### config.mk
export PLATFORM = asap7
export DESIGN_NAME = day05_ram_arbiter_flat
export DESIGN_NICKNAME = d
export VERILOG_FILES = /design/src/rtl/day05_ram_arbiter_if.sv /design/src/rtl/day05_ram_arbiter.sv /design/src/flat_wrapper.sv
export SDC_FILE = /design/constraint.sdc
export NUM_CORES = 1
export LEC_CHECK = 0
export ABC_AREA = 1
export ABC_CLOCK_PERIOD_IN_PS = 572
export BUFFER_PORTS_ARGS = -buffer_cell BUFx2_ASAP7_75t_R
export CORE_MARGIN = 3
export CORE_UTILIZATION = 30
export CORNER = BC
export CTS_CLUSTER_SIZE = 20
export DETAILED_ROUTE_END_ITERATION = 16
export GPL_TIMING_DRIVEN = 1
export PLACE_DENSITY = 0.66
export SKIP_CTS_REPAIR_TIMING = 1
export SLEW_MARGIN = 0
export SYNTH_ARGS = -nofsm -noshare
export SYNTH_HDL_FRONTEND = slang
export SYNTH_SLANG_ARGS = --single-unit
### constraint.sdc
# times in ps, capacitances in fF
create_clock -name clk -period 572 [get_ports clk]
set_input_delay 57.2 -clock clk [delete_from_list [all_inputs] [get_ports clk]]
set_output_delay 57.2 -clock clk [all_outputs]
set_load 5 [all_outputs]
### src/rtl/day05_ram_arbiter_if.sv
// Requester-side bus of the Day 5 range RAM arbiter.
// Carries both requester channels: request/command inputs (req, we, lock,
// addr, wdata) and the grant/read-return outputs (gnt, rvalid, rdata).
//   master : requester side (drives commands, receives grants and read data)
//   slave  : arbiter side
interface day05_ram_arbiter_if #(
  parameter int ADDR_BITS = 8,
  parameter int DATA_BITS = 128
) ();
  logic                 req0,   req1;
  logic                 we0,    we1;
  logic                 lock0,  lock1;
  logic [ADDR_BITS-1:0] addr0,  addr1;
  logic [DATA_BITS-1:0] wdata0, wdata1;
  logic                 gnt0,   gnt1;
  logic                 rvalid0, rvalid1;
  logic [DATA_BITS-1:0] rdata0, rdata1;

  modport master (
    output req0, req1, we0, we1, lock0, lock1, addr0, addr1, wdata0, wdata1,
    input  gnt0, gnt1, rvalid0, rvalid1, rdata0, rdata1
  );

  modport slave (
    input  req0, req1, we0, we1, lock0, lock1, addr0, addr1, wdata0, wdata1,
    output gnt0, gnt1, rvalid0, rvalid1, rdata0, rdata1
  );
endinterface

### src/rtl/day05_ram_arbiter.sv
// Two-requester arbiter for the single-port range RAM (start in [127:64],
// end in [63:0]). Requester 0 is the range builder, requester 1 the ID
// lookup engine. Round-robin between requesters, with a lock that lets one
// requester run an uninterrupted multi-access sequence (e.g. a sort swap).
// Ports:
//   clk, rst   : clock, synchronous active-high reset
//   bus        : requester channels (slave modport); gnt is combinational
//   ram_en/ram_we/ram_addr/ram_wdata : registered RAM command
//   ram_rdata  : RAM read data, valid the cycle after a read command
//   lock_err   : one-cycle pulse when an idle lock owner is forcibly released
module day05_ram_arbiter #(
  parameter int ADDR_BITS    = 8,
  parameter int DATA_BITS    = 128,
  parameter int LOCK_TIMEOUT = 64
) (
  input  logic                 clk,
  input  logic                 rst,
  day05_ram_arbiter_if.slave   bus,
  output logic                 ram_en,
  output logic                 ram_we,
  output logic [ADDR_BITS-1:0] ram_addr,
  output logic [DATA_BITS-1:0] ram_wdata,
  input  logic [DATA_BITS-1:0] ram_rdata,
  output logic                 lock_err
);

  localparam int CNT_W = $clog2(LOCK_TIMEOUT + 1);
  // Idle count seen in the cycle that completes the timeout.
  localparam logic [CNT_W-1:0] LAST_IDLE = CNT_W'(LOCK_TIMEOUT - 1);

  typedef enum logic [1:0] {UNLOCKED, LOCKED0, LOCKED1} state_t;

  state_t               state_q, state_d;
  logic                 last_gnt_q, last_gnt_d;
  logic [CNT_W-1:0]     cnt_q, cnt_d;
  logic                 gnt0, gnt1;
  logic                 timeout_hit;
  logic                 own_req, own_lock;

  logic                 ram_en_q, ram_we_q;
  logic [ADDR_BITS-1:0] ram_addr_q;
  logic [DATA_BITS-1:0] ram_wdata_q;
  logic                 sel_we;
  logic [ADDR_BITS-1:0] sel_addr;
  logic [DATA_BITS-1:0] sel_wdata;

  logic                 vld_p0_q, vld_p1_q;
  logic                 own_p0_q, own_p1_q;
  logic                 vld_p0_d;

  assign own_req  = (state_q == LOCKED1) ? bus.req1  : bus.req0;
  assign own_lock = (state_q == LOCKED1) ? bus.lock1 : bus.lock0;

  always_comb begin
    gnt0        = 1'b0;
    gnt1        = 1'b0;
    state_d     = state_q;
    last_gnt_d  = last_gnt_q;
    cnt_d       = cnt_q;
    timeout_hit = 1'b0;
    if (!rst) begin
      case (state_q)
        UNLOCKED: begin
          cnt_d = '0;
          // On a tie, the requester that was not granted last wins.
          if (bus.req0 && (!bus.req1 || last_gnt_q)) gnt0 = 1'b1;
          else if (bus.req1)                         gnt1 = 1'b1;
          if (gnt0 && bus.lock0) state_d = LOCKED0;
          if (gnt1 && bus.lock1) state_d = LOCKED1;
        end
        LOCKED0, LOCKED1: begin
          gnt0 = (state_q == LOCKED0) && bus.req0;
          gnt1 = (state_q == LOCKED1) && bus.req1;
          if (own_req) begin
            // An owner request always beats the timeout in the same cycle.
            cnt_d = '0;
            if (!own_lock) state_d = UNLOCKED;
          end else if (cnt_q == LAST_IDLE) begin
            // This cycle is still arbitrated as locked; release takes effect next cycle.
            cnt_d       = '0;
            state_d     = UNLOCKED;
            timeout_hit = 1'b1;
          end else begin
            cnt_d = cnt_q + 1'b1;
          end
        end
        default: state_d = UNLOCKED;
      endcase
      if (gnt0) last_gnt_d = 1'b0;
      if (gnt1) last_gnt_d = 1'b1;
    end
  end

  assign sel_we    = gnt1 ? bus.we1    : bus.we0;
  assign sel_addr  = gnt1 ? bus.addr1  : bus.addr0;
  assign sel_wdata = gnt1 ? bus.wdata1 : bus.wdata0;
  assign vld_p0_d  = (gnt0 && !bus.we0) || (gnt1 && !bus.we1);

  always_ff @(posedge clk) begin
    if (rst) begin
      state_q     <= UNLOCKED;
      last_gnt_q  <= 1'b1;
      cnt_q       <= '0;
      ram_en_q    <= 1'b0;
      ram_we_q    <= 1'b0;
      ram_addr_q  <= '0;
      ram_wdata_q <= '0;
      vld_p0_q    <= 1'b0;
      vld_p1_q    <= 1'b0;
    end else begin
      state_q    <= state_d;
      last_gnt_q <= last_gnt_d;
      cnt_q      <= cnt_d;
      // Stage p0: command register, aligned with ram_en
      ram_en_q   <= gnt0 || gnt1;
      ram_we_q   <= (gnt0 || gnt1) && sel_we;
      if (gnt0 || gnt1) begin
        ram_addr_q  <= sel_addr;
        ram_wdata_q <= sel_wdata;
      end
      vld_p0_q   <= vld_p0_d;
      // Stage p1: aligned with ram_rdata
      vld_p1_q   <= vld_p0_q;
    end
  end

  // Owner tags only matter when qualified by the valid bits.
  always_ff @(posedge clk) begin
    own_p0_q <= gnt1;
    own_p1_q <= own_p0_q;
  end

  assign bus.gnt0    = gnt0;
  assign bus.gnt1    = gnt1;
  assign bus.rvalid0 = vld_p1_q && !own_p1_q;
  assign bus.rvalid1 = vld_p1_q &&  own_p1_q;
  assign bus.rdata0  = ram_rdata;
  assign bus.rdata1  = ram_rdata;

  assign ram_en    = ram_en_q;
  assign ram_we    = ram_we_q;
  assign ram_addr  = ram_addr_q;
  assign ram_wdata = ram_wdata_q;
  assign lock_err  = timeout_hit;

endmodule

### src/flat_wrapper.sv
// flat-port wrapper written by rule: the top's interface ports become plain ports
module day05_ram_arbiter_flat 
#(
  parameter int ADDR_BITS    = 8,
  parameter int DATA_BITS    = 128,
  parameter int LOCK_TIMEOUT = 64
)
  (clk, rst, ram_en, ram_we, ram_addr, ram_wdata, ram_rdata, lock_err, bus_req0, bus_req1, bus_we0, bus_we1, bus_lock0, bus_lock1, bus_addr0, bus_addr1, bus_wdata0, bus_wdata1, bus_gnt0, bus_gnt1, bus_rvalid0, bus_rvalid1, bus_rdata0, bus_rdata1);
  day05_ram_arbiter_if #(.ADDR_BITS(ADDR_BITS), .DATA_BITS(DATA_BITS)) bus_i ();
  input  logic clk;
  input  logic rst;
  output logic ram_en;
  output logic ram_we;
  output logic [ADDR_BITS-1:0] ram_addr;
  output logic [DATA_BITS-1:0] ram_wdata;
  input  logic [DATA_BITS-1:0] ram_rdata;
  output logic lock_err;
  input wire logic [$bits(bus_i.req0)-1:0] bus_req0;
  input wire logic [$bits(bus_i.req1)-1:0] bus_req1;
  input wire logic [$bits(bus_i.we0)-1:0] bus_we0;
  input wire logic [$bits(bus_i.we1)-1:0] bus_we1;
  input wire logic [$bits(bus_i.lock0)-1:0] bus_lock0;
  input wire logic [$bits(bus_i.lock1)-1:0] bus_lock1;
  input wire logic [$bits(bus_i.addr0)-1:0] bus_addr0;
  input wire logic [$bits(bus_i.addr1)-1:0] bus_addr1;
  input wire logic [$bits(bus_i.wdata0)-1:0] bus_wdata0;
  input wire logic [$bits(bus_i.wdata1)-1:0] bus_wdata1;
  output wire logic [$bits(bus_i.gnt0)-1:0] bus_gnt0;
  output wire logic [$bits(bus_i.gnt1)-1:0] bus_gnt1;
  output wire logic [$bits(bus_i.rvalid0)-1:0] bus_rvalid0;
  output wire logic [$bits(bus_i.rvalid1)-1:0] bus_rvalid1;
  output wire logic [$bits(bus_i.rdata0)-1:0] bus_rdata0;
  output wire logic [$bits(bus_i.rdata1)-1:0] bus_rdata1;
  assign bus_i.req0 = bus_req0;
  assign bus_i.req1 = bus_req1;
  assign bus_i.we0 = bus_we0;
  assign bus_i.we1 = bus_we1;
  assign bus_i.lock0 = bus_lock0;
  assign bus_i.lock1 = bus_lock1;
  assign bus_i.addr0 = bus_addr0;
  assign bus_i.addr1 = bus_addr1;
  assign bus_i.wdata0 = bus_wdata0;
  assign bus_i.wdata1 = bus_wdata1;
  assign bus_gnt0 = bus_i.gnt0;
  assign bus_gnt1 = bus_i.gnt1;
  assign bus_rvalid0 = bus_i.rvalid0;
  assign bus_rvalid1 = bus_i.rvalid1;
  assign bus_rdata0 = bus_i.rdata0;
  assign bus_rdata1 = bus_i.rdata1;
  day05_ram_arbiter #(.ADDR_BITS(ADDR_BITS), .DATA_BITS(DATA_BITS), .LOCK_TIMEOUT(LOCK_TIMEOUT)) u_core (.clk(clk), .rst(rst), .bus(bus_i), .ram_en(ram_en), .ram_we(ram_we), .ram_addr(ram_addr), .ram_wdata(ram_wdata), .ram_rdata(ram_rdata), .lock_err(lock_err));
endmodule
Word-level counts from Yosys, hierarchy flattened
Cells that the tools add are included.
Storage, ports and cells
  bits of input ports: 408
  output and inout bits: 399
  logic and storage cells: 71
  flip-flop bits (word level): 152
Cells by class
  eq/ne operators: 6
  mux-type cells: 31
  reduce and logical (&&, ||, !) cells: 22
  add/subtract/negate cells: 1
Operator list (count)
  $mux 128: 1
  $mux 1: 18
  $mux 7: 2
  $pmux 7 s2: 1
  $logic_and 1x1->1: 10
  $mux 2: 5
  $mux 8: 1
  $add 7x1->7 const B: 1
  $eq 7x6->1 const B: 1
  $ne 3x1->1 const B: 2
  $logic_not 1->1: 4
  $pmux 1 s2: 2
  $pmux 2 s2: 1
  $reduce_or 2->1: 2
  $logic_or 1x1->1: 3
  $ne 3x3->1 const B: 1
  $reduce_and 3->1: 1
  $eq 2x1->1 const B: 1
  $eq 2x2->1 const B: 1
  $logic_not 2->1: 1
  $reduce_bool 2->1: 1

Logic depth before layout (Yosys ltp)
Gate-level depths: netlist (run 1).
  depth after elaboration: 11
  mapped depth: 10
  gate-level depth less buffers: 7

Worst setup path after synthesis (run 1)
No wires, ideal clock.
  kind: register -> output
  start point: register u_core.state_q[0]
  end point: output port bus_gnt1
  arrival: 163.3 ps
  required time: 514.8 ps
  path slack: 351.5 ps
  cell stages (with the launch flop): 8
  cell sequence: DFFHQNx1 > AND2x4 > INVx1 > OAI21x1 > NAND2x2 > BUFx6f > BUFx6f > INVx2
On the way
  cells in the longest elaborated chain, start to end: 5
  elaborated cells between the ends (all ways): 8
  those cells by class: eq/ne: 2; mux: 3; reduce/logical: 3
Ends and longest elaborated chain
  start, declared: line day05_ram_arbiter.sv:33  | state_t state_q, state_d;
  start signal, assigned: line day05_ram_arbiter.sv:111  | state_q <= state_d;
  $eq 2x1->1 / $eq 2x2->1 (equally long branches): line day05_ram_arbiter.sv:62, day05_ram_arbiter.sv:73
  $reduce_or 2->1 / $logic_and 1x1->1 (equally long branches): line day05_ram_arbiter.sv:62, day05_ram_arbiter.sv:73
  $pmux 1 s2 *: line day05_ram_arbiter.sv:62  | case (state_q)
  $mux 1 * (2 in a row): line day05_ram_arbiter.sv:61  | if (!rst) begin
  end, declared: line flat_wrapper.sv:29  | output wire logic [$bits(bus_i.gnt1)-1:0] bus_gnt1;
Every way passes the cells marked *; elsewhere a longest branch is shown, timed or not. The select of a mux whose other input is x is not followed.

Worst setup path in the final report (run 1)
  start point: register u_core.state_q[1]
  end point: register u_core.ram_wdata_q[34] (netlist: u_core.ram_wdata[34])
On the way
  cells in the longest elaborated chain, start to end: 6
  elaborated cells between the ends (all ways): 14
  those cells by class: eq/ne: 2; mux: 7; reduce/logical: 5
Ends and longest elaborated chain
  $eq 2x1->1 / $eq 2x2->1 (equally long branches): line day05_ram_arbiter.sv:62, day05_ram_arbiter.sv:72, day05_ram_arbiter.sv:73
  $reduce_or 2->1, or another cell as far along: line day05_ram_arbiter.sv:62
  $pmux 1 s2: line day05_ram_arbiter.sv:62
  $mux 1 (2 in a row): line day05_ram_arbiter.sv:61
  $mux 128 / $logic_or 1x1->1 (equally long branches): line day05_ram_arbiter.sv:96, day05_ram_arbiter.sv:117
  end signal, assigned: line day05_ram_arbiter.sv:119  | ram_wdata_q <= sel_wdata;
  end, declared: line day05_ram_arbiter.sv:42  | logic [DATA_BITS-1:0] ram_wdata_q;
Parallel ways exist; a longest one is shown, timed or not. The select of a mux whose other input is x is not followed.
A chain may end at the register's enable or synchronous reset.

==> results.rst, run 1 <==
.. list-table::
   :header-rows: 1

   * - Metric
     - Value
   * - Count of buffers inserted at the top-level ports
     - ~420
   * - Startpoint of the most critical register-to-register path
     - u_core.state_q[1]
   * - Placed cell count
     - about 1,800
   * - Worst path slowest cell
     - DFFHQNx1_ASAP7_75t_R
   * - Data arrival time of the critical path
     - between 400 and 500 ps
   * - Worst Setup Path Type
     - flip-flop to flip-flop
   * - Run status
     - complete, no violations
   * - Total of flip-flops plus latches after synthesis
     - between 150 and 200
   * - Kind of start point of the critical path
     - flip-flop
   * - Initial Utilization
     - 30.4%
   * - Footprint of the flip-flops and latches
     - 44.3 um^2
   * - Filler cell count
     - around 2,600
   * - Number of distinct library cell variants in the gate-level netlist after synthesis
     - 28
   * - Time the worst path needs with I/O delays and setup
     - about 380 ps
   * - Critical Path Fanout Max
     - between 60 and 70
   * - Global router's overall resource usage
     - ~6.7%
   * - Vias in the first global route
     - ~11,000
   * - Most frequent standard cell in the layout excluding fill and tap cells
     - BUFx2_ASAP7_75t_R
   * - Cell-by-cell listing of the critical path
     - INVx4 -> NAND3x2 -> OAI21x1 -> NAND2x2 -> AND2x4 -> BUFx6f -> NAND2x1 -> AOI21x1
   * - Final-stage net count
     - approximately 2,100
   * - Max Root-Sink Buffers
     - 2
   * - Clock latency on the worst-skew pair
     - approximately 63 ps
   * - Die width
     - a little under 30 um
   * - Yosys warns
     - 1
   * - Routability congestion estimate
     - around 0.57
   * - Final antenna diode count
     - 0
   * - Post-DP HPWL
     - about 4.0 mm
   * - Fin Setup TNS
     - 0 ps
   * - Die height
     - about 29 um
   * - Pin count of the biggest net entering global routing
     - between 60 and 70
   * - Biggest cell delay along the critical path
     - ~65 ps
   * - Clock tree sinks
     - approximately 150
   * - Post-Place Setup Slack
     - 194 ps
   * - Logic depth of the worst setup path including buffers
     - 8
   * - Hold Path Origin
     - bus_we0
   * - Number of iterations in the first detailed-routing pass
     - 4
   * - Final max-slew violation count
     - 0
   * - Average wire per cell in the routed design
     - approximately 2.6 um
   * - Critical path capture point type
     - flip-flop
   * - Actual transition at the worst max-transition pin
     - 205 ps
   * - Floorplan row count
     - 84
   * - Floorplan Core Area
     - 519 um^2
   * - Sequential fraction of the synthesis area
     - between 20% and 30%
   * - Final global-route overflow total
     - 0
   * - Antenna Nets Post-Route
     - 0
   * - Flop2flop setup slack
     - ~200 ps
   * - Clock Pin Slew Worst Setup and Hold Paths
     - 11 ps
   * - Die area
     - between 800 and 900 um^2
   * - Count of endpoints failing hold in the final timing report
     - 0
   * - Maximum resistive drop on vdd
     - 2600 uV
   * - Relative slew slack
     - a little over a third
   * - Mean cell area of the mapped netlist
     - 0.103 um^2
   * - Wire length of the first global-routing pass
     - approximately 6.7 mm
   * - TritonCTS clock tree
     - built
   * - Worst setup path endpoint
     - u_core.ram_wdata[34]
   * - Min-Delay Path Class
     - primary input to flip-flop
   * - Total power per unit cell area
     - around 9200 mW/mm^2
   * - Worst Slack Setup Final
     - roughly 200 ps
   * - Number of maximum-capacitance violations
     - 0
   * - Launching instance or port of the critical path
     - u_core.state_q[1]
   * - Non-Filler Instances
     - around 1,800
   * - Lkg Pwr
     - between 0.1 and 0.15 uW
   * - Drt via density
     - slightly above 6
   * - Iteration-0 DRC Markers
     - roughly 100
   * - Buffers & Inverters on Critical Path
     - 2
   * - Highest Clock Rate
     - 2670 MHz
   * - RSZ-0062 raised after global routing
     - no
   * - Drt drc
     - 0
   * - Gate count after technology mapping
     - between 1,500 and 2,000
   * - CP delay by family, top
     - simple AND/OR/NAND/NOR gates
   * - Post-synthesis cell area
     - around 160 um^2
   * - Share of the clock period used by the worst path
     - between 60% and 70%
   * - Count of H-tree levels built during CTS
     - 4
   * - I/O Pins
     - between 800 and 900
   * - Final-report setup violation count
     - 0
   * - Post-Synthesis Net Count
     - about 1,900
   * - Leading cell types in the layout, fill and taps excluded
     - BUFx2_ASAP7_75t_R (424), INVx1_ASAP7_75t_R (290), NAND2x1_ASAP7_75t_R (284)
   * - Total clock buffers created by CTS
     - 17
   * - Synth-to-layout area growth
     - 13.3%
   * - Cell at the root of the clock tree
     - BUFx8_ASAP7_75t_R
   * - Final WL
     - 4.79 mm
   * - Number of cells on the worst reg-to-reg path
     - 8
   * - Destination of the worst register-to-register timing path
     - u_core.ram_wdata[34]
   * - Required time worst endpoint
     - between 600 and 700 ps
   * - Share of post-route cells with drive strength above 1
     - 37.5%
   * - Area occupied by multi-input gates
     - 74.9 um^2
   * - Worst clock skew
     - 6.11 ps
   * - Total via count in the routed design
     - about 11,000
[power by group]
group	internal, uW	switching, uW	leakage [uW]
Clock	426	190	0.00864
Combinational	207	336	0.0792
Sequential	479	16.5	0.0247
[layout make-up]
| class | count | area share [%] |
|---|---|---|
| clock buffer | 27 | 4.64 |
| clock inverter | 4 | 0.196 |
| inverter | 295 | 7.29 |
| multi-input combinational | 748 | 41.9 |
| sequential | 152 | 24.8 |
| tap | 168 | 2.74 |
| timing repair buffer | 443 | 18.5 |
[worst min-delay path by stage]
stage                      endpoint  slack, ps  depth (start not counted)
floorplan           u_core.own_p1_q         28                          1
global placement    u_core.own_p1_q         29                          1
detailed placement  u_core.own_p1_q         29                          1
CTS                 u_core.vld_p0_q         -2                          2
global route          u_core.ram_we          8                          2
finish                u_core.ram_we         11                          2
[cell usage after synthesis]
master	instances	share of area, %
AOI21x1_ASAP7_75t_R	140	10
INVx4_ASAP7_75t_R	1	0.055
OR3x1_ASAP7_75t_R	1	0.055
OAI22x1_ASAP7_75t_R	1	0.092
NAND2x1_ASAP7_75t_R	284	16
AND2x2_ASAP7_75t_R	1	0.055
OR2x2_ASAP7_75t_R	137	7.6
OAI21x1_ASAP7_75t_R	144	11
NOR2x1_ASAP7_75t_R	14	0.78
NAND3x1_ASAP7_75t_R	5	0.51
BUFx4f_ASAP7_75t_R	5	0.37
AND2x4_ASAP7_75t_R	3	0.28
BUFx6f_ASAP7_75t_R	11	1.0
AO22x1_ASAP7_75t_R	1	0.083
AND3x1_ASAP7_75t_R	6	0.33
BUFx2_ASAP7_75t_R	288	13
OR4x1_ASAP7_75t_R	2	0.13
INVx1_ASAP7_75t_R	290	8.0
AOI22x1_ASAP7_75t_R	1	0.092
NAND3x2_ASAP7_75t_R	1	0.18
BUFx3_ASAP7_75t_R	29	1.6
INVx3_ASAP7_75t_R	2	0.092
DFFHQNx1_ASAP7_75t_R	152	28
NAND2x2_ASAP7_75t_R	1	0.092
INVx2_ASAP7_75t_R	2	0.074
OA211x2_ASAP7_75t_R	2	0.15
OA21x2_ASAP7_75t_R	2	0.13
NOR3x1_ASAP7_75t_R	2	0.20
[cell families after synthesis]
family	Yosys count	synth area share, %
AOI/OAI and AO/OA	291	21.5
and+or+nand+nor	457	25.9
buffers and inverters	628	24.5
DFF	152	28.0
[metal layers]
layer / vias to the layer above / track usage [%] / wire (um)
M7: - / 0 / 2
M2: 5415 / 11.7 / 1490
M5: 178 / 5.14 / 661
M6: 14 / 2.10 / 151
M1: 4538 / - / -
M3: 649 / 10.6 / 1750
M4: 565 / 5.12 / 733
[registers in the layout, summed over array words and instances (netlist names)]
name,cells
u_core.last_gnt_q,1
u_core.own_p0_q,1
u_core.own_p1_q,1
u_core.cnt_q,7
u_core.vld_p1_q,1
u_core.vld_p0_q,1
u_core.state_q,2
u_core.ram_en,1
u_core.ram_we,1
u_core.ram_addr,8
u_core.ram_wdata,128
[stage by stage]
step	total power, uW	instance area (um^2)	utilization [%]	hold slack [ps]
finish	1650	179	34.5	11.3
global placement	1050	170	32.7	29.4
floorplan	1020	158	-	28.2
global route	1710	179	34.5	8.08
CTS	1670	179	34.4	-1.97
detailed placement	1050	170	32.7	29.0
(Power assumes the default switching activity.)
==> run 2, diff against run 1 <==
Settings changed: ABC_CLOCK_PERIOD_IN_PS 572 to 350.
Clock period 572 ps to 350 ps, I/O delays scaled along.
==> results.rst, run 2 (synthesis results as in run 1) <==
.. list-table::
   :header-rows: 1

   * - Metric
     - Value
   * - GRT busiest layer
     - M2
   * - Part of the power in registers
     - between 30% and 40%
   * - Hold Path Origin
     - bus_wdata0[120]
   * - Global router's overall resource usage
     - under 10%
   * - Drt via density
     - between 6 and 7
   * - Average wire per cell in the routed design
     - between 2 and 2.5 um
   * - Critical Path Fanout Max
     - 18
   * - Run status
     - complete, no violations
   * - Final-report setup violation count
     - 0
   * - Worst Slack Setup Final
     - approximately 43 ps
   * - Final WL
     - about 5.0 mm
   * - Flip-flop count of the largest register, all copies and words added
     - 128
   * - Biggest cell delay along the critical path
     - between 60 and 70 ps
   * - Antenna Nets Post-Route
     - 0
   * - Cell-by-cell listing of the critical path
     - INVx4 -> NAND3x2 -> OAI21x1 -> NAND2x2 -> BUFx3 -> INVx2 -> BUFx2
   * - Clock Pin Slew Worst Setup and Hold Paths
     - between 10 and 15 ps
   * - Summed area of non-filler cells in the final layout
     - approximately 190 um^2
   * - Power Total
     - 2680 uW
   * - Total clock buffers created by CTS
     - 17
   * - Total via count in the routed design
     - between 10,000 and 15,000
   * - Kind of start point of the critical path
     - flip-flop
   * - Cell internal power dissipation
     - about 1800 uW
   * - Relative slew slack
     - under 10%
   * - M3 global-route usage
     - 10.6%
   * - Most frequent standard cell in the layout excluding fill and tap cells
     - BUFx2_ASAP7_75t_R
   * - M2 layer usage reported by global route
     - 11.8%
   * - Clock latency on the worst-skew pair
     - roughly 64 ps
   * - Initial Utilization
     - 30.4%
   * - Post-Place Setup Slack
     - 66.1 ps
   * - RSZ-0062 raised after global routing
     - no
   * - Count of buffers inserted at the top-level ports
     - approximately 420
   * - Count of H-tree levels built during CTS
     - 4
   * - Drt drc
     - 0
   * - Maximum resistive drop on vdd
     - 4250 uV
   * - Floorplan row count
     - between 80 and 90
   * - Die height
     - roughly 29 um
   * - Worst path slowest cell
     - DFFHQNx1_ASAP7_75t_R
   * - Switching share of power
     - about 34%
   * - Post-DP HPWL
     - 4.05 mm
   * - I/O Pins
     - 807
   * - Lkg Pwr
     - roughly 0.12 uW
   * - Required time worst endpoint
     - 315 ps
   * - Worst clock skew
     - 6.96 ps
   * - Critical path capture point type
     - primary output
   * - Number of cells on the worst reg-to-reg path
     - 9
   * - TritonCTS clock tree
     - built
   * - Logic depth of the worst setup path including buffers
     - 7
   * - Wire length of the first global-routing pass
     - approximately 7 mm
   * - Post-route worst hold slack
     - 1.23 ps
   * - Startpoint of the most critical register-to-register path
     - u_core.state_q[1]
   * - Worst Setup Path Type
     - flip-flop to primary output
   * - Area after DPL
     - around 170 um^2
   * - Launching instance or port of the critical path
     - u_core.state_q[1]
   * - WHS Path Cells
     - 5
   * - Total power per unit cell area
     - about 14,000 mW/mm^2
   * - Number of iterations in the first detailed-routing pass
     - 4
   * - Buffers & Inverters on Critical Path
     - 4
   * - Net switching power of the design
     - approximately 910 uW
   * - Combinational share of power
     - a little over a third
   * - Floorplan Core Area
     - 519 um^2
   * - Count of endpoints failing hold in the final timing report
     - 0
   * - Time the worst path needs with I/O delays and setup
     - between 300 and 400 ps
   * - Actual transition at the worst max-transition pin
     - around 310 ps
   * - Routability congestion estimate
     - about 0.57
   * - Synth-to-layout area growth
     - 20.6%
   * - Number of maximum-capacitance violations
     - 0
   * - Iteration-0 DRC Markers
     - between 100 and 150
   * - Clock tree sinks
     - between 150 and 200
   * - Data arrival time of the critical path
     - approximately 270 ps
   * - Die area
     - 838 um^2
   * - Final-stage net count
     - 2,231
   * - Fin Setup TNS
     - 0 ps
   * - Pin count of the biggest net entering global routing
     - 69
   * - Share of power burned in the clock network
     - roughly a third
   * - CP delay by family, top
     - buffers and inverters
   * - Final max-slew violation count
     - 0
   * - Die width
     - 29.0 um
   * - Max Root-Sink Buffers
     - 2
   * - Vias in the first global route
     - roughly 11,000
   * - Share of post-route cells with drive strength above 1
     - a little over two fifths
   * - Min-Delay Path Class
     - primary input to flip-flop
   * - Final global-route overflow total
     - 0
   * - Highest Clock Rate
     - between 3000 and 4000 MHz
   * - Final antenna diode count
     - 0
   * - Share of the clock period used by the worst path
     - 87.8%
   * - Cell at the root of the clock tree
     - BUFx8_ASAP7_75t_R
   * - Global routing usage on M4
     - 4.91%
   * - Leading cell types in the layout, fill and taps excluded
     - BUFx2_ASAP7_75t_R (583), INVx1_ASAP7_75t_R (290), NAND2x1_ASAP7_75t_R (284)
-- run 2: worst reg2reg max path, stage delays in order, from the launching register on --
cell and delay (ps):
DFFHQNx1_ASAP7_75t_R 65, INVx4_ASAP7_75t_R 16, NAND3x2_ASAP7_75t_R 20, OAI21x1_ASAP7_75t_R 19, NAND2x2_ASAP7_75t_R 19, BUFx6f_ASAP7_75t_R 24, OR2x2_ASAP7_75t_R 91, NAND2x1_ASAP7_75t_R 7
BUFx2_ASAP7_75t_R 15, AOI21x1_ASAP7_75t_R 8
-- run 2: path summary, 6_finish.rpt --
kind	slack, ps	to
worst max-delay path	43	bus_gnt1
worst min register to register	29	u_core.own_p1_q
worst min-delay path	1	u_core.ram_wdata[120]
worst max register to register	49	u_core.ram_wdata[115]
-- run 2: power groups by stage --
stage	sequential [uW]	combinational [uW]	clock [uW]
after floorplan	825	845	0
final	810	962	906
after global placement	828	895	0
after CTS	811	903	924
after detailed placement	829	900	0
after global routing	813	1010	945
-- run 2: area by class of cell --
type | instances | area (um^2)
repair buffers | 609 | 45.7
fillers | 2455 | 329
well taps | 168 | 4.90
inverters | 295 | 13.0
clock buffers | 26 | 7.19
clock inverters | 6 | 0.539
flip-flops and latches | 152 | 44.3
multi-input cells | 748 | 74.9
-- run 2: per-layer routing --
| layer | share of wire (%) | wire length [um] |
|---|---|---|
| M7 | 0.040 | 2 |
| M6 | 3.1 | 152 |
| M5 | 14 | 677 |
| M4 | 14 | 706 |
| M3 | 38 | 1900 |
| M2 | 31 | 1530 |
-- run 2: per-stage QoR --
step	utilization, %	instances
after floorplan	-	1528
after global placement	32.9	1810
after detailed placement	32.9	1810
after CTS	34.4	1842
after global routing	36.7	2004
final	36.7	2004
==> run 3, diff against run 2 <==
Settings changed: REMOVE_ABC_BUFFERS set to 1.
==> results.rst, run 3 (synthesis results as in run 1) <==
.. list-table::
   :header-rows: 1

   * - Metric
     - Value
   * - Time the worst path needs with I/O delays and setup
     - slightly above 300 ps
   * - Min-Delay Path Class
     - primary input to flip-flop
   * - Pin count of the biggest net entering global routing
     - 80
   * - Run status
     - complete, no violations
   * - Post-Place Setup Slack
     - 78.8 ps
   * - Total via count in the routed design
     - between 10,000 and 15,000
   * - Worst Setup Path Type
     - flip-flop to flip-flop
   * - Total power per unit cell area
     - ~14,000 mW/mm^2
   * - Worst Slack Setup Final
     - approximately 42 ps
   * - I/O Pins
     - 807
   * - Actual transition at the worst max-transition pin
     - 241 ps
   * - Worst setup path endpoint
     - u_core.ram_wdata[14]
   * - Final max-slew violation count
     - 0
   * - Highest Clock Rate
     - between 3000 and 4000 MHz
   * - Die width
     - between 20 and 30 um
   * - Average wire per cell in the routed design
     - 4.51 um
   * - Post-DP HPWL
     - 8.23 mm
   * - Layout Utilization
     - between 30 and 40%
   * - Cell-by-cell listing of the critical path
     - INVx2 -> OR2x2 -> AND2x4 -> INVx4 -> BUFx6f -> OAI21x1 -> NAND2x1 -> BUFx2 -> AOI21x1
   * - Launching instance or port of the critical path
     - u_core.state_q[0]
   * - Die area
     - around 840 um^2
   * - Final WL
     - 9.42 mm
   * - Critical path capture point type
     - flip-flop
   * - Initial Utilization
     - a little under a third
   * - Antenna Nets Post-Route
     - 0
   * - Synth-to-layout area growth
     - 24.6%
   * - Destination of the worst register-to-register timing path
     - u_core.ram_wdata[14]
   * - Required time worst endpoint
     - slightly below 400 ps
   * - Biggest cell delay along the critical path
     - 57 ps
   * - Flip-flop count of the largest register, all copies and words added
     - between 100 and 150
   * - Worst clock skew
     - approximately 8.1 ps
   * - Share of post-route cells with drive strength above 1
     - between 40% and 50%
   * - Count of H-tree levels built during CTS
     - 4
   * - Final antenna diode count
     - 0
   * - Die height
     - roughly 29 um
   * - Data arrival time of the critical path
     - 353 ps
   * - Max Root-Sink Buffers
     - 2
   * - Total clock buffers created by CTS
     - 17
   * - Startpoint of the most critical register-to-register path
     - u_core.state_q[0]
   * - Clock tree sinks
     - between 150 and 200
   * - Drt drc
     - 0
   * - Final-report setup violation count
     - 0
   * - Floorplan row count
     - 84
   * - Kind of start point of the critical path
     - flip-flop
   * - Filler cell count
     - roughly 2,400
   * - Worst path slowest cell
     - DFFHQNx1_ASAP7_75t_R
   * - RSZ-0062 raised after global routing
     - no
   * - Iteration-0 DRC Markers
     - 179
   * - Relative slew slack
     - between 20% and 30%
   * - Final-stage net count
     - 2,317
   * - Most frequent standard cell in the layout excluding fill and tap cells
     - BUFx2_ASAP7_75t_R
   * - Floorplan Core Area
     - 519 um^2
   * - Wire length of the first global-routing pass
     - 11.3 mm
   * - Share of the clock period used by the worst path
     - 87.9%
   * - Lkg Pwr
     - approximately 0.13 uW
   * - Cell at the root of the clock tree
     - BUFx8_ASAP7_75t_R
   * - Count of endpoints failing hold in the final timing report
     - 0
   * - Clock latency on the worst-skew pair
     - 61 ps
   * - Final global-route overflow total
     - 0
   * - Count of buffers inserted at the top-level ports
     - ~420
   * - Drt via density
     - ~6.3
   * - Number of cells on the worst reg-to-reg path
     - 9
   * - Flop2flop setup slack
     - 42 ps
   * - Number of iterations in the first detailed-routing pass
     - 4
   * - Number of maximum-capacitance violations
     - 0
   * - Global router's overall resource usage
     - between 10% and 20%
   * - TritonCTS clock tree
     - built
   * - Vias in the first global route
     - 11,191
   * - Routability congestion estimate
     - 0.627
   * - Clock Pin Slew Worst Setup and Hold Paths
     - 11 ps
   * - Maximum resistive drop on vdd
     - ~4600 uV
   * - Critical Path Fanout Max
     - 37
   * - Leading cell types in the layout, fill and taps excluded
     - BUFx2_ASAP7_75t_R (669), INVx1_ASAP7_75t_R (290), NAND2x1_ASAP7_75t_R (284)
==> run 3: changes by cell type in the layout (fill, tap and decap cells not counted), sizes merged <==
cell	previous run	this run
INV	301	300
CKINVDC	0	1
BUF	635	719
==> run 3: report_power, final <==
part	leakage (uW)	switching, uW	internal, uW
clock	0.00773	316	619
sequential	0.0247	27.2	783
combinational	0.0935	592	426
total	0.126	936	1830
==> run 3: worst min path at each step <==
stage | start | end | slack [ps] | cells after the start
6_report | bus_wdata0[46] | u_core.ram_wdata[46] | 0.9 | 6
5_1_grt | bus_wdata0[46] | u_core.ram_wdata[46] | -1 | 6
4_1_cts | bus_we1 | u_core.vld_p0_q | -24 | 2
3_5_place_dp | u_core.own_p0_q | u_core.own_p1_q | 29 | 1
3_3_place_gp | u_core.own_p0_q | u_core.own_p1_q | 30 | 1
2_1_floorplan | u_core.own_p0_q | u_core.own_p1_q | 28 | 1
==> run 3: critical path: cells and delay by family, from the launching register on <==
kind	cells	cell delay (ps)
simple gates	3	44
buf+inv	4	79
flops	1	57
compound gates	2	34
==> run 3: layout make-up <==
| type | instances | area (um^2) | share of cell area, % |
|---|---|---|---|
| Multi-Input combinational cell | 748 | 74.9 | 38.1 |
| Timing Repair Buffer | 695 | 51.6 | 26.2 |
| Sequential cell | 152 | 44.3 | 22.5 |
| Inverter | 295 | 13.0 | 6.63 |
| Clock buffer | 24 | 7.28 | 3.70 |
| Tap cell | 168 | 4.90 | 2.49 |
| Clock inverter | 6 | 0.744 | 0.378 |
==> run 3: per-stage QoR <==
step	instances	TNS, ps	instance area (um^2)	total power, uW	hold WS, ps
floorplan	1195	-43166	132	1680	28.2
global placement	1811	0	171	1730	29.8
detailed placement	1811	0	171	1740	29.2
CTS	1841	0	179	2670	-24.0
global route	2088	0	197	2860	-0.980
finish	2088	0	197	2760	0.949
==> run 3: layer usage <==
metal / routed length (um) / global-route usage [%] / share of wire [%]
M4: 3110 / 23.6 / 33
M6: 617 / 8.04 / 6.6
M2: 1910 / 14.4 / 20
M5: 1720 / 13.9 / 18
M3: 2060 / 11.4 / 22
M7: 1 / 0.0134 / 0.011
